--- src/rtl/rl_pi_pkg.sv ---
// Shared types and helpers for the rl_pi_ctrl discrete PI current controller.
// Holds the sequencer state enum, the Q-format constant, widths and the signed saturation helper.
package rl_pi_pkg;

  typedef enum logic [2:0] {
    S_IDLE,
    S_ERR,
    S_PTERM,
    S_ITERM,
    S_SUM,
    S_CLAMP,
    S_DONE
  } state_t;

  localparam int FRAC      = 8;
  localparam int GAIN_W    = 16;
  localparam int SAT_W     = 64;
  localparam int W_DEF     = 32;
  localparam int INT_W_DEF = 48;

  // Clamp x to out_w-bit signed range; sym=1 gives +/-(2^(out_w-1)-1), sym=0 the full range.
  function automatic logic signed [SAT_W-1:0] sat_signed(input logic signed [SAT_W:0] x,
                                                         input int out_w,
                                                         input logic sym);
    logic signed [SAT_W:0] hi;
    logic signed [SAT_W:0] lo;
    hi = ((SAT_W+1)'(1) <<< (out_w - 1)) - (SAT_W+1)'(1);
    lo = sym ? -hi : -hi - (SAT_W+1)'(1);
    if (x > hi) begin
      return SAT_W'(hi);
    end else if (x < lo) begin
      return SAT_W'(lo);
    end
    return SAT_W'(x);
  endfunction

endpackage

--- src/rtl/rl_pi_sat_add.sv ---
// Signed saturating adder/subtractor: result computed one bit wider, then clamped to WIDTH bits.
// SYM selects the symmetric clamp range used by the integrator.
module rl_pi_sat_add
  import rl_pi_pkg::*;
#(
  parameter int WIDTH = 32,
  parameter bit SUB   = 1'b0,
  parameter bit SYM   = 1'b0
) (
  input  logic signed [WIDTH-1:0] a_i,
  input  logic signed [WIDTH-1:0] b_i,
  output logic signed [WIDTH-1:0] y_o
);

  logic signed [WIDTH:0] full;

  always_comb begin
    if (SUB) begin
      full = (WIDTH+1)'(a_i) - (WIDTH+1)'(b_i);
    end else begin
      full = (WIDTH+1)'(a_i) + (WIDTH+1)'(b_i);
    end
    y_o = WIDTH'(sat_signed((SAT_W+1)'(full), WIDTH, SYM));
  end

endmodule

--- src/rtl/rl_pi_ctrl.sv ---
// Discrete PI current controller: i_ref/i_meas -> voltage command u_cmd, one sample per 7 cycles.
// Define RL_PI_ANTI_WINDUP_EN to freeze the integrator while the output pushes deeper into its clamp.
module rl_pi_ctrl
  import rl_pi_pkg::*;
#(
  parameter int W     = W_DEF,
  parameter int KP    = 256,
  parameter int KI    = 13,
  parameter int INT_W = INT_W_DEF,
  parameter int U_MAX = 200,
  parameter int U_MIN = -200
) (
  input  logic                clk,
  input  logic                rst,
  input  logic                meas_valid,
  input  logic signed [W-1:0] i_meas,
  input  logic signed [W-1:0] i_ref,
  output logic                busy,
  output logic                u_valid,
  output logic signed [W-1:0] u_cmd,
  output logic                sat,
  output logic signed [W-1:0] err_out
);

  localparam logic signed [INT_W:0] UMAX_EXT = (INT_W+1)'(U_MAX);
  localparam logic signed [INT_W:0] UMIN_EXT = (INT_W+1)'(U_MIN);

  state_t state_q, state_d;

  logic signed [W-1:0]     meas_q, ref_q, err_q, err_d;
  logic signed [INT_W-1:0] p_q, integ_q, integ_nxt_q, integ_add;
  logic signed [INT_W-1:0] e_ext, k_ext, prod;
  logic signed [INT_W:0]   sum_full, sum_d, sum_q;
  logic signed [W-1:0]     u_cmd_q;
  logic                    sat_q, u_valid_q;
  logic [GAIN_W-1:0]       k_sel;
`ifdef RL_PI_ANTI_WINDUP_EN
  logic                    hold_q;
`endif

  rl_pi_sat_add #(.WIDTH(W), .SUB(1'b1), .SYM(1'b0)) u_err_sub (
    .a_i(ref_q),
    .b_i(meas_q),
    .y_o(err_d)
  );

  rl_pi_sat_add #(.WIDTH(INT_W), .SUB(1'b0), .SYM(1'b1)) u_integ_add (
    .a_i(integ_q),
    .b_i(prod),
    .y_o(integ_add)
  );

  // Single multiplier shared by PTERM and ITERM; INT_W >= W+GAIN_W keeps the product exact.
  always_comb begin
    k_sel    = (state_q == S_PTERM) ? GAIN_W'(KP) : GAIN_W'(KI);
    e_ext    = INT_W'(err_q);
    k_ext    = INT_W'($signed({1'b0, k_sel}));
    prod     = e_ext * k_ext;
    sum_full = (INT_W+1)'(p_q) + (INT_W+1)'(integ_nxt_q);
    sum_d    = sum_full >>> FRAC;
  end

  always_comb begin
    state_d = state_q;
    case (state_q)
      S_IDLE:  if (meas_valid) state_d = S_ERR;
      S_ERR:   state_d = S_PTERM;
      S_PTERM: state_d = S_ITERM;
      S_ITERM: state_d = S_SUM;
      S_SUM:   state_d = S_CLAMP;
      S_CLAMP: state_d = S_DONE;
      S_DONE:  state_d = S_IDLE;
      default: state_d = S_IDLE;
    endcase
  end

  always_ff @(posedge clk or posedge rst) begin
    if (rst) begin
      state_q <= S_IDLE;
    end else begin
      state_q <= state_d;
    end
  end

  always_ff @(posedge clk or posedge rst) begin
    if (rst) begin
      meas_q      <= '0;
      ref_q       <= '0;
      err_q       <= '0;
      p_q         <= '0;
      integ_q     <= '0;
      integ_nxt_q <= '0;
      sum_q       <= '0;
      u_cmd_q     <= '0;
      sat_q       <= 1'b0;
      u_valid_q   <= 1'b0;
`ifdef RL_PI_ANTI_WINDUP_EN
      hold_q      <= 1'b0;
`endif
    end else begin
      u_valid_q <= (state_q == S_CLAMP);
      case (state_q)
        S_IDLE: begin
          if (meas_valid) begin
            meas_q <= i_meas;
            ref_q  <= i_ref;
          end
        end
        S_ERR:   err_q       <= err_d;
        S_PTERM: p_q         <= prod;
        S_ITERM: integ_nxt_q <= integ_add;
        S_SUM:   sum_q       <= sum_d;
        S_CLAMP: begin
          if (sum_q > UMAX_EXT) begin
            u_cmd_q <= W'(U_MAX);
            sat_q   <= 1'b1;
          end else if (sum_q < UMIN_EXT) begin
            u_cmd_q <= W'(U_MIN);
            sat_q   <= 1'b1;
          end else begin
            u_cmd_q <= W'(sum_q);
            sat_q   <= 1'b0;
          end
`ifdef RL_PI_ANTI_WINDUP_EN
          hold_q <= ((sum_q > UMAX_EXT) && (err_q > 0)) ||
                    ((sum_q < UMIN_EXT) && (err_q < 0));
`endif
        end
        S_DONE: begin
`ifdef RL_PI_ANTI_WINDUP_EN
          if (!hold_q) integ_q <= integ_nxt_q;
`else
          integ_q <= integ_nxt_q;
`endif
        end
        default: ;
      endcase
    end
  end

  assign busy    = (state_q != S_IDLE);
  assign u_valid = u_valid_q;
  assign u_cmd   = u_cmd_q;
  assign sat     = sat_q;
  assign err_out = err_q;

endmodule

--- config.mk ---
export PLATFORM = asap7
export DESIGN_NAME = rl_pi_ctrl
export DESIGN_NICKNAME = d
export VERILOG_FILES = /design/src/rtl/rl_pi_pkg.sv /design/src/rtl/rl_pi_sat_add.sv /design/src/rtl/rl_pi_ctrl.sv
export SDC_FILE = /design/constraint.sdc
export NUM_CORES = 1
export LEC_CHECK = 0
export BUFFER_PORTS_ARGS = -buffer_cell BUFx2_ASAP7_75t_R
export CORE_MARGIN = 0.75
export CORE_UTILIZATION = 57
export CORNER = TC
export CTS_CLUSTER_SIZE = 28
export DETAILED_ROUTE_END_ITERATION = 6
export PLACE_DENSITY = 0.81
export SLEW_MARGIN = 0
export SYNTH_ARGS = -nofsm -noshare
export SYNTH_HDL_FRONTEND = slang
export SYNTH_HIERARCHICAL = 1
export SYNTH_MINIMUM_KEEP_SIZE = 0
export SYNTH_SLANG_ARGS = --single-unit
--- constraint.sdc ---
# times in ps, capacitances in fF
create_clock -name clk -period 1050 [get_ports clk]
set_input_delay 105 -clock clk [delete_from_list [all_inputs] [get_ports clk]]
set_output_delay 105 -clock clk [all_outputs]
set_load 2 [all_outputs]
# --- Word level (Yosys, flattened, before mapping) ---
# Cells that the tools add are included.
word_totals:
  latch_bits: 0
  mem_bits_ro: 0
  input_bits: 67
  elab_cells: 48
  mem_bits_rw: 0
  n_memories: 0
  regBits: 312
classes:
  add_sub_neg: 3
  magnitude_cmp: 6
  n_mul: 1
  mux: 17
  n_eq_ne: 7
  bitwise_logic: 0
  n_shift: 0
  div_mod_pow: 0
  n_reduce_logical: 3
ops:
  columns: ["operator", "count"]
  rows:
  - ["32-bit two-way mux", 5]
  - ["48-bit two-way mux", 3]
  - ["42-bit by 48-bit adder with 49-bit output", 1]
  - ["48-bit by 42-bit adder with 49-bit output", 1]
  - ["49-bit by 48-bit greater-than comparator with 1-bit output (second input constant)", 1]
  - ["49-bit by 48-bit less-than comparator with 1-bit output (second input constant)", 1]
  - ["32-bit by 10-bit multiplier with 42-bit output", 1]
  - ["41-bit by 9-bit greater-than comparator with 1-bit output (second input constant)", 1]
  - ["41-bit by 9-bit less-than comparator with 1-bit output (second input constant)", 1]
  - ["33-bit by 32-bit greater-than comparator with 1-bit output (second input constant)", 1]
  - ["33-bit by 32-bit less-than comparator with 1-bit output (second input constant)", 1]
  - ["32-bit by 32-bit subtractor with 33-bit output", 1]
  - ["3-bit case mux with 6 select lines", 1]
  - ["3-bit == test (second input constant)", 3]
  - ["9-bit two-way mux", 1]
  - ["3-bit by 2-bit == test with 1-bit output (second input constant)", 2]
  - ["1-bit two-way mux", 6]
  - ["3-bit by 1-bit == test with 1-bit output (second input constant)", 1]
  - ["3-bit zero test", 1]
  - ["3-bit two-way mux", 1]
  - ["3-bit nonzero test", 1]
  - ["2-bit inequality test (second input constant)", 1]
  - ["2-bit AND reduction", 1]

# --- Depth between registers and ports, before layout ---
# Gate-level depths: netlist of the first run.
logic_depth:
  ltp_word: 8
  ltp_mapped: 36

# --- Cells and area by module ---
# Netlist of the first run, hierarchy kept.
modules_own_cells:
  columns: ["module", "instances", "area_per_inst_um2", "cells_each"]
  rows:
  - ["rl_pi_ctrl", 1, 294.268, 2183]
  - ["rl_pi_sat_add at u_integ_add", 1, 69.138, 619]
  - ["rl_pi_sat_add at u_err_sub", 1, 40.853, 389]

# --- Worst setup path after synthesis of the first run ---
# OpenSTA, ideal clock, no wires.
synth_timing:
  kind: "reg2reg"
  start: "register state_q[2]"
  end: "register integ_nxt_q[15]"
  arrival_time_ps: 1102.8
  path_buffers: 6
  required_ps: 1031.2
  setup_time_ps: 18.8
  stages_incl_launch_ff: 34
  period_less_slack_ps: 1121.6
  path_slack_ps: -71.6
  cell_sequence: "DFFASRHQNx1 > BUFx6f > AND2x4 > BUFx3 > NAND2x1 > BUFx2 > BUFx2 > BUFx2 > AND2x2 > FAx1 > OR2x2 > MAJx2 > INVx1 > OR3x1 > OA31x2 > OA21x2 > AOI21x1 > OAI21x1 > AO21x1 > XOR2x2 > XOR2x2 > AND4x1 > AND3x1 > OA21x2 > AO21x1 > OR2x2 > AO221x1 > AO221x1 > AO21x1 > FAx1 > NOR2x1 > BUFx2 > OA31x2 > OA21x2"
synth_between:
  elab_chain_cells: 8
synth_rtl:
  columns: ["element", "line_no", "text"]
  rows:
  - ["start, declared", "rl_pi_ctrl.sv:28", "state_t state_q, state_d;"]
  - ["start signal, assigned", "rl_pi_ctrl.sv:81", "state_q <= state_d;"]
  - ["3-bit by 2-bit == test with 1-bit output (*)", "rl_pi_ctrl.sv:55", "k_sel = (state_q == S_PTERM) ? GAIN_W'(KP) : GAIN_W'(KI);"]
  - ["9-bit two-way mux (*)", "rl_pi_ctrl.sv:55", null]
  - ["32-bit by 10-bit multiplier with 42-bit output (*)", "rl_pi_ctrl.sv:58", "prod = e_ext * k_ext;"]
  - ["named net prod[22]", "rl_pi_ctrl.sv:32", "logic signed [INT_W-1:0] e_ext, k_ext, prod;"]
  - ["48-bit by 42-bit adder with 49-bit output (*)", "rl_pi_sat_add.sv:21", "full = (WIDTH+1)'(a_i) + (WIDTH+1)'(b_i);"]
  - ["49-bit by 48-bit less-than comparator with 1-bit output", "rl_pi_pkg.sv:31", "end else if (x < lo) begin"]
  - ["1-bit two-way mux", "rl_pi_pkg.sv:31", null]
  - ["1-bit two-way mux", "rl_pi_pkg.sv:29", "if (x > hi) begin"]
  - ["48-bit two-way mux (*)", "rl_pi_pkg.sv:34", "return SAT_W'(x);"]
  - ["named net integ_add[15]", "rl_pi_ctrl.sv:31", "logic signed [INT_W-1:0] p_q, integ_q, integ_nxt_q, integ_add;"]
  - ["end signal, assigned", "rl_pi_ctrl.sv:111", "S_ITERM: integ_nxt_q <= integ_add;"]
  - ["end, declared", "rl_pi_ctrl.sv:31", null]
# Mark *: on every way through the listed nets, which the timed path passes. The rest lies on a longest branch.
# A chain may end at the register's enable or synchronous reset.

# --- Final worst setup path of the first run ---
layout_timing:
  start: "register state_q[0]"
  end: "register integ_nxt_q[15]"
# Same word-level chain as after synthesis.

==> results.tsv, run 1 <==
metric	value	unit
fin_util	62.5	%
synth-compound-area-share	25.3	%
ctsHoldBuffers	0	
cts.path.max_buffers	3	
areaGrowthSynthToFinish	8.89	%
post-route-period-util	98.6	%
fin_crit	1035	ps
cp_max_fo	14	
start_util	57.4	%
portBuffers	133	
synthesis.area_per_instance	0.127	µm²
cp.required	1118	ps
yosys.area_share.simple	22.4	%
m2_length	3010	µm
layout_common_cells	OA21x2, INVx1, NAND2x1	
dr_wl_m4	738	µm
drv_cap	0	
synth_xor_area_share	12.8	%
cts_made_buffers	19	
n_fill_cell	3696	
synth_largest_area_cell	DFFASRHQNx1	
io_pins	134	
drv_slew	23	
final_common_cell	OA21x2	
remaining_drc_errors	0	
insertion_delay	94	ps
whs_path_depth	2	
cp-start-kind	register	
synth_cell_types	53	
totalWireLength	8130	µm
clock-sinks	287	
core_area	704	µm²
wl_per_cell	2.12	µm
syn_area	404	µm²
globalplace.congestion	0.635	
status	finished with violations	
critPathArrivalTime	1104	ps
violations	slew limit	
hpwl	6400	µm
max_stage_delay	76	ps
nets	3677	
die_h	28.1	µm
grt_pass1_vias	25900	
via_per_inst	7.64	
drtPass1Iterations	7	
grt_pass1_wl	12800	µm
setup_viol	0	
cts_root_buf	BUFx8	
vias	29300	
overflow	0	
slowest_stage	FAx1	
rows	98	
drive_gt1_share	45.0	%
worstSetupPathType	reg2reg	
htree_levels	1	
synth_comb_area_leader	compound AO/OA/AOI/OAI gates	
dieArea	791	µm²
fmax	0.966	GHz
wl_m3	4200	µm
clk_pin_slew_worst_paths	16	ps
antenna_left	0	
groute.usage.overall	12.0	%
ys_seq_elements	287	
grt_start_max_net_pins	124	
timing.final.hold_violations	0	
clock-skew-final	11.5	ps
postSynthCellCount	3191	
yosys.area.top_type_share	26.9	%
die_w	28.1	µm
yosysSeqAreaShare	26.9	%
synthArstFlopShare	100	%
yosysWarnings	34	
worstMarginPinSlew	339	ps
worst-r2r-cell-count	29	
synth_adder_area_share	5.77	%
critPathCaptureType	register	
slew-limit-headroom	-5.80	%
yosys-top-cells-area	DFFASRHQNx1, OA21x2, NAND2x1, XOR2x2, XNOR2x2	
cts_tree	done	
synth_ff_type	DFFASRHQNx1	
hold_class	in2reg	
drt_iter0_drc	911	
antenna-diode-count	0	
## path summary, 6_finish.rpt
path | startpoint | to | slack (ps)
setup / recovery | state_q[0]$_DFFE_PP0P_ | integ_nxt_q[15]$_DFFE_PP0P_ | 15
hold / removal | i_meas[4] | meas_q[4]$_DFFE_PP0P_ | 33
setup reg to reg | state_q[0]$_DFFE_PP0P_ | integ_nxt_q[15]$_DFFE_PP0P_ | 15
hold reg to reg | u_cmd[1]$_DFFE_PP0P_ | u_cmd[1]$_DFFE_PP0P_ | 57
max in group asynchronous | rst | ref_q[23]$_DFFE_PP0P_ | 838
min in group asynchronous | rst | integ_q[4]$_DFFE_PP0P_ | 35
## area by class of cell
type	instances	area (µm²)	area share, %
multi-input cells	2404	268	60.9
flip-flops and latches	287	109	24.7
repair buffers	257	21.3	4.83
inverters	320	14.2	3.23
tie cells	287	12.6	2.85
well taps	246	7.17	1.63
clock buffers	25	6.59	1.50
clock inverters	8	1.34	0.305
## what timing repair did
action / in CTS / in global routing
endpoints found under the setup margin: 46 / 46
setup buffers: 18 / 23
pin swaps: 11 / 24
cloned: 1 / 1
gates resized for setup: 3 / 14
## worst max-delay path, delay by kind of cell (launching register included)
family / cells / cell delay [ps]
AO/OA/AOI/OAI: 10 / 281
adder cells (fa/ha/maj): 5 / 227
AND/OR/NAND/NOR: 7 / 187
buffers and inverters: 5 / 161
XOR/XNOR: 2 / 84
flip-flops: 1 / 63
## synthesized netlist by cell type (all sizes together) (7+ instances only)
master and count:
AND2 217, AND3 80, AND4 44, AND5 7
AO21 242, AO22 14, AO221 24, AO31 10
AO32 11, AOI21 37, AOI221 8, BUF 179
DFFASRHQN 287, FA 34, INV 320, MAJ 125
NAND2 291, NAND3 9, NOR2 48, NOR3 13
OA21 440, OA211 70, OA22 8, OA31 13
OAI21 27, OAI22 7, OR2 88, OR3 124
OR4 39, OR5 29, XNOR2 165, XOR2 156
## flip-flops by register name, indices dropped and copies added (netlist names)
register     flops
sum_q           41
integ_nxt_q     48
sat              1
ref_q           32
state_q          3
p_q             40
integ_q         48
u_cmd            9
u_valid          1
err_out         32
meas_q          32
## cells by family (layout without fill, tap and decap cells)
group                      Yosys count  after routing
and+or+nand+nor                    989            989
AOI/OAI and AO/OA                  935            935
buffers and inverters              499            610
xor gates and xnor gates           321            321
DFF                                287            287
adders and majority gates          159            159
other                                1            287
## per-layer routing
metal | GRT usage (%) | up-vias
M1 | - | 11300
M2 | 28.8 | 16100
M3 | 25.8 | 1691
M4 | 2.01 | 174
M5 | 1.77 | 2
M6 | 0 | 0
M7 | 0 | -
## metrics by stage
step / instances / instance area, µm² / TNS [ps] / hold slack (ps) / setup slack, ps
2_1_floorplan: 3477 / 418 / 0 / 55.5 / 0.391
3_3_place_gp: 3758 / 428 / -99.1 / 57.4 / -9.35
3_5_place_dp: 3758 / 428 / -647 / 57.9 / -23.4
4_1_cts: 3810 / 438 / -6.34 / 27.4 / -1.25
5_1_grt: 3834 / 440 / -241 / 29.3 / -10.4
6_report: 3834 / 440 / 0 / 33.0 / 14.7
Power of run 1 is left out: the tool's default activity adds up to more than one toggle a clock period on the data nets, which glitch-free logic cannot reach.
==> inputs of run 2 (changes only) <==
Settings changed: GPL_TIMING_DRIVEN set to 0.
==> results.tsv, run 2 (same netlist as run 1, synthesis figures left out) <==
metric	value	unit
hold_class	in2async	
wl_per_cell	2.23	µm
slowest_stage	DFFASRHQNx1	
globalplace.congestion	0.635	
remaining_drc_errors	0	
max_stage_delay	72	ps
start_util	57.4	%
io_pins	134	
grt_pass1_wl	13600	µm
dieArea	791	µm²
reg.largest.list	integ_nxt_q x48, integ_q x48, sum_q x41	
core_area	704	µm²
via_per_inst	7.55	
fin_area	457	µm²
nets	3846	
pre_cts_ws	-176	ps
post-route-period-util	99.6	%
vias	30200	
rows	98	
cp-start-kind	register	
clk_pin_slew_worst_paths	16	ps
cp.required	1123	ps
worst-r2r-cell-count	33	
cts_tree	done	
clock-skew-final	11.6	ps
die_h	28.1	µm
timing.final.hold_violations	0	
portBuffers	133	
drive_gt1_share	47.7	%
drv_cap	0	
critPathArrivalTime	1118	ps
fin_ws	4.48	ps
final_common_cell	OA21x2	
layout_common_cells	OA21x2, INVx1, NAND2x1	
drtPass1Iterations	4	
setup_viol	0	
status	finished clean	
slew-limit-headroom	55.4	%
grt_start_max_net_pins	58	
groute.usage.overall	13.1	%
antenna_left	0	
fin_hold_ws	21.1	ps
cts_made_buffers	19	
insertion_delay	94	ps
fmax	0.956	GHz
drt_iter0_drc	717	
areaGrowthSynthToFinish	13.1	%
cp_max_fo	8	
cts.path.max_buffers	3	
clock-sinks	287	
r2r_end	integ_nxt_q[19]$_DFFE_PP0P_	
die_w	28.1	µm
grt_pass1_vias	27200	
worstMarginPinSlew	143	ps
critPathCaptureType	register	
antenna-diode-count	0	
reg2reg_setup_slack	4	ps
dpl-instance-area	437	µm²
ctsHoldBuffers	0	
r2r-start	state_q[2]$_DFFE_PP0P_	
overflow	0	
cts_root_buf	BUFx8	
worstSetupPathType	reg2reg	
hpwl	7210	µm
rsz0062_at_grt	yes	
totalWireLength	8920	µm
fin_crit	1046	ps
placed_cells	3861	
htree_levels	1	
final_cells	4002	
drv_slew	0	
run 2: metal layers:
metal / vias to the layer above / wire, µm / global-route usage (%) / share of wire (%)
M7: - / 0 / 0 / 0
M1: 11600 / - / - / -
M2: 16700 / 3010 / 28.2 / 34
M5: 0 / 285 / 2.67 / 3.2
M3: 1702 / 4860 / 30.3 / 55
M4: 176 / 754 / 2.09 / 8.5
M6: 0 / 0 / 0 / 0
run 2: repair_timing:
item,in CTS,in global routing
setup endpoints to repair,48,46
cloned,0,2
pin swaps,54,43
resized for setup,42,33
setup buffers,78,32
run 2: through the flow:
step	setup TNS, ps	util (%)
floorplan	0	-
global placement	-22697	61.7
detailed placement	-7799	62.0
CTS	0	64.3
global route	-471	64.9
finish	0	64.9
run 2: worst max-delay path by stage:
stage                           start                           to  slack (ps)  depth (start not counted)
2_1_floorplan  state_q[0]$_DFFE_PP0P_  integ_nxt_q[15]$_DFFE_PP0P_         0.4                         33
3_3_place_gp   state_q[1]$_DFFE_PP0P_  integ_nxt_q[44]$_DFFE_PP0P_        -169                         29
3_5_place_dp   state_q[1]$_DFFE_PP0P_  integ_nxt_q[44]$_DFFE_PP0P_        -176                         29
4_1_cts        state_q[2]$_DFFE_PP0P_  integ_nxt_q[15]$_DFFE_PP0P_         0.5                         33
5_1_grt        state_q[2]$_DFFE_PP0P_  integ_nxt_q[19]$_DFFE_PP0P_         -14                         33
6_report       state_q[2]$_DFFE_PP0P_  integ_nxt_q[19]$_DFFE_PP0P_           4                         33
run 2: layout make-up:
class / instances / area, µm²
repair buffers: 251 / 22.6
flip-flops and latches: 287 / 109
plain buffers: 175 / 15.4
inverters: 320 / 14.3
fillers: 3761 / 247
multi-input cells: 2404 / 269
clock buffers: 24 / 6.39
tie cells: 287 / 12.6
well taps: 246 / 7.17
clock inverters: 8 / 1.01
run 2: worst max-delay path: cells and delay by family (launching register included):
kind / cells / cell delay [ps]
buf+inv: 7 / 165
flops: 1 / 72
fa+ha+maj: 3 / 146
xor+xnor: 2 / 68
simple gates: 9 / 227
compound gates: 12 / 327
Power of run 2 is left out for the same reason.
==> inputs of run 3 (changes only) <==
Settings changed: HOLD_SLACK_MARGIN set to 12.0, PLACE_DENSITY 0.81 to 0.83.
==> results.tsv, run 3 (same netlist as run 1, synthesis figures left out) <==
metric	value	unit
status	finished with violations	
violations	setup timing	
worstSetupPathType	reg2reg	
layout_common_cells	OA21x2, INVx1, NAND2x1	
dieArea	791	µm²
clk_pin_slew_worst_paths	18	ps
cts_tree	done	
clock-skew-final	9.90	ps
drt_iter0_drc	740	
die_h	28.1	µm
drv_cap	0	
cts.path.max_buffers	3	
tns	-845	ps
hold_class	in2async	
final_common_cell	OA21x2	
overflow	0	
fin_util	65.1	%
worst-r2r-cell-count	33	
fin_crit	1075	ps
areaGrowthSynthToFinish	13.4	%
via_per_inst	7.56	
cp_max_fo	10	
cp-start-kind	register	
vias	30400	
grt_start_max_net_pins	60	
max_stage_delay	72	ps
drive_gt1_share	47.7	%
totalWireLength	8960	µm
timing.final.hold_violations	0	
io_pins	134	
worstMarginPinSlew	139	ps
nets	3856	
critPathArrivalTime	1157	ps
start_util	57.4	%
rows	98	
globalplace.congestion	0.636	
core_area	704	µm²
die_w	28.1	µm
insertion_delay	93	ps
path_common_cell	BUFx3	
wl_m3	4850	µm
portBuffers	133	
slowest_stage	FAx1	
r2r-start	state_q[1]$_DFFE_PP0P_	
grt_pass1_vias	27500	
drtPass1Iterations	4	
grt_pass1_wl	13900	µm
clock-sinks	287	
m2_length	2980	µm
ctsHoldBuffers	0	
rsz0062_at_grt	yes	
n_fill_cell	3604	
reg2reg_setup_slack	-25	ps
cp.required	1132	ps
remaining_drc_errors	0	
htree_levels	1	
cts_made_buffers	19	
hpwl	7190	µm
fin_hold_ws	32.2	ps
groute.usage.overall	13.3	%
antenna_left	0	
setup_viol	46	
reg.largest.list	integ_nxt_q x48, integ_q x48, sum_q x41	
post-route-period-util	102	%
fmax	0.930	GHz
antenna-diode-count	0	
cts_root_buf	BUFx8	
fin_ws	-25.2	ps
dr_wl_m4	783	µm
pre_cts_ws	-186	ps
critPathCaptureType	register	
slew-limit-headroom	56.7	%
r2r_end	integ_nxt_q[13]$_DFFE_PP0P_	
wl_per_cell	2.23	µm
drv_slew	0	
[run 3: changes by cell type in the layout (fill, tap and decap cells not counted), sizes merged]
cell     previous run  this run
BUF               450       463
INV               327       326
CKINVDC             1         0
[run 3: through the flow]
stage          std cells  instance area (µm²)
2_1_floorplan       3477                  418
3_3_place_gp        3856                  435
3_5_place_dp        3861                  437
4_1_cts             4000                  457
5_1_grt             4013                  458
6_report            4013                  458
[run 3: critical path, delay by kind of cell, from the launching register on]
kind | cells | cell delay, ps
fa+ha+maj | 2 | 126
simple gates | 9 | 244
xor+xnor | 3 | 110
compound gates | 9 | 270
buf+inv | 10 | 234
flops | 1 | 63
[run 3: how the worst max path moves through the flow]
stage	from	cells past startpoint	slack, ps	to
floorplan	state_q[0]$_DFFE_PP0P_	33	0.4	integ_nxt_q[15]$_DFFE_PP0P_
global placement	state_q[1]$_DFFE_PP0P_	29	-170	integ_nxt_q[44]$_DFFE_PP0P_
detailed placement	state_q[1]$_DFFE_PP0P_	29	-186	integ_nxt_q[44]$_DFFE_PP0P_
CTS	state_q[2]$_DFFE_PP0P_	35	-3	integ_nxt_q[13]$_DFFE_PP0P_
global route	state_q[2]$_DFFE_PP0P_	35	-41	integ_nxt_q[12]$_DFFE_PP0P_
finish	state_q[1]$_DFFE_PP0P_	33	-25	integ_nxt_q[13]$_DFFE_PP0P_
[run 3: routing by layer]
metal,vias to the layer above,track usage [%],share of wire (%)
M3,1734,30.4,54
M6,0,0,0
M1,11600,-,-
M4,185,2.05,8.7
M7,-,0,0
M2,16800,28.7,33
M5,2,3.39,3.9
[run 3: final cells by class]
type	count	area [µm²]	area share, %
clock buffers	27	6.84	1.49
tie cells	287	12.6	2.74
multi-input cells	2404	269	58.7
flip-flops and latches	287	109	23.7
plain buffers	179	16.2	3.54
well taps	246	7.17	1.56
repair buffers	257	23.0	5.02
inverters	320	14.2	3.10
clock inverters	6	0.598	0.130
[run 3: timing repair]
action | CTS | global route
endpoints found under the setup margin | 48 | 47
setup buffers | 102 | 10
pin swaps | 71 | 26
gates cloned | 4 | 0
gates resized for setup | 69 | 6
Power of run 3 is left out for the same reason.
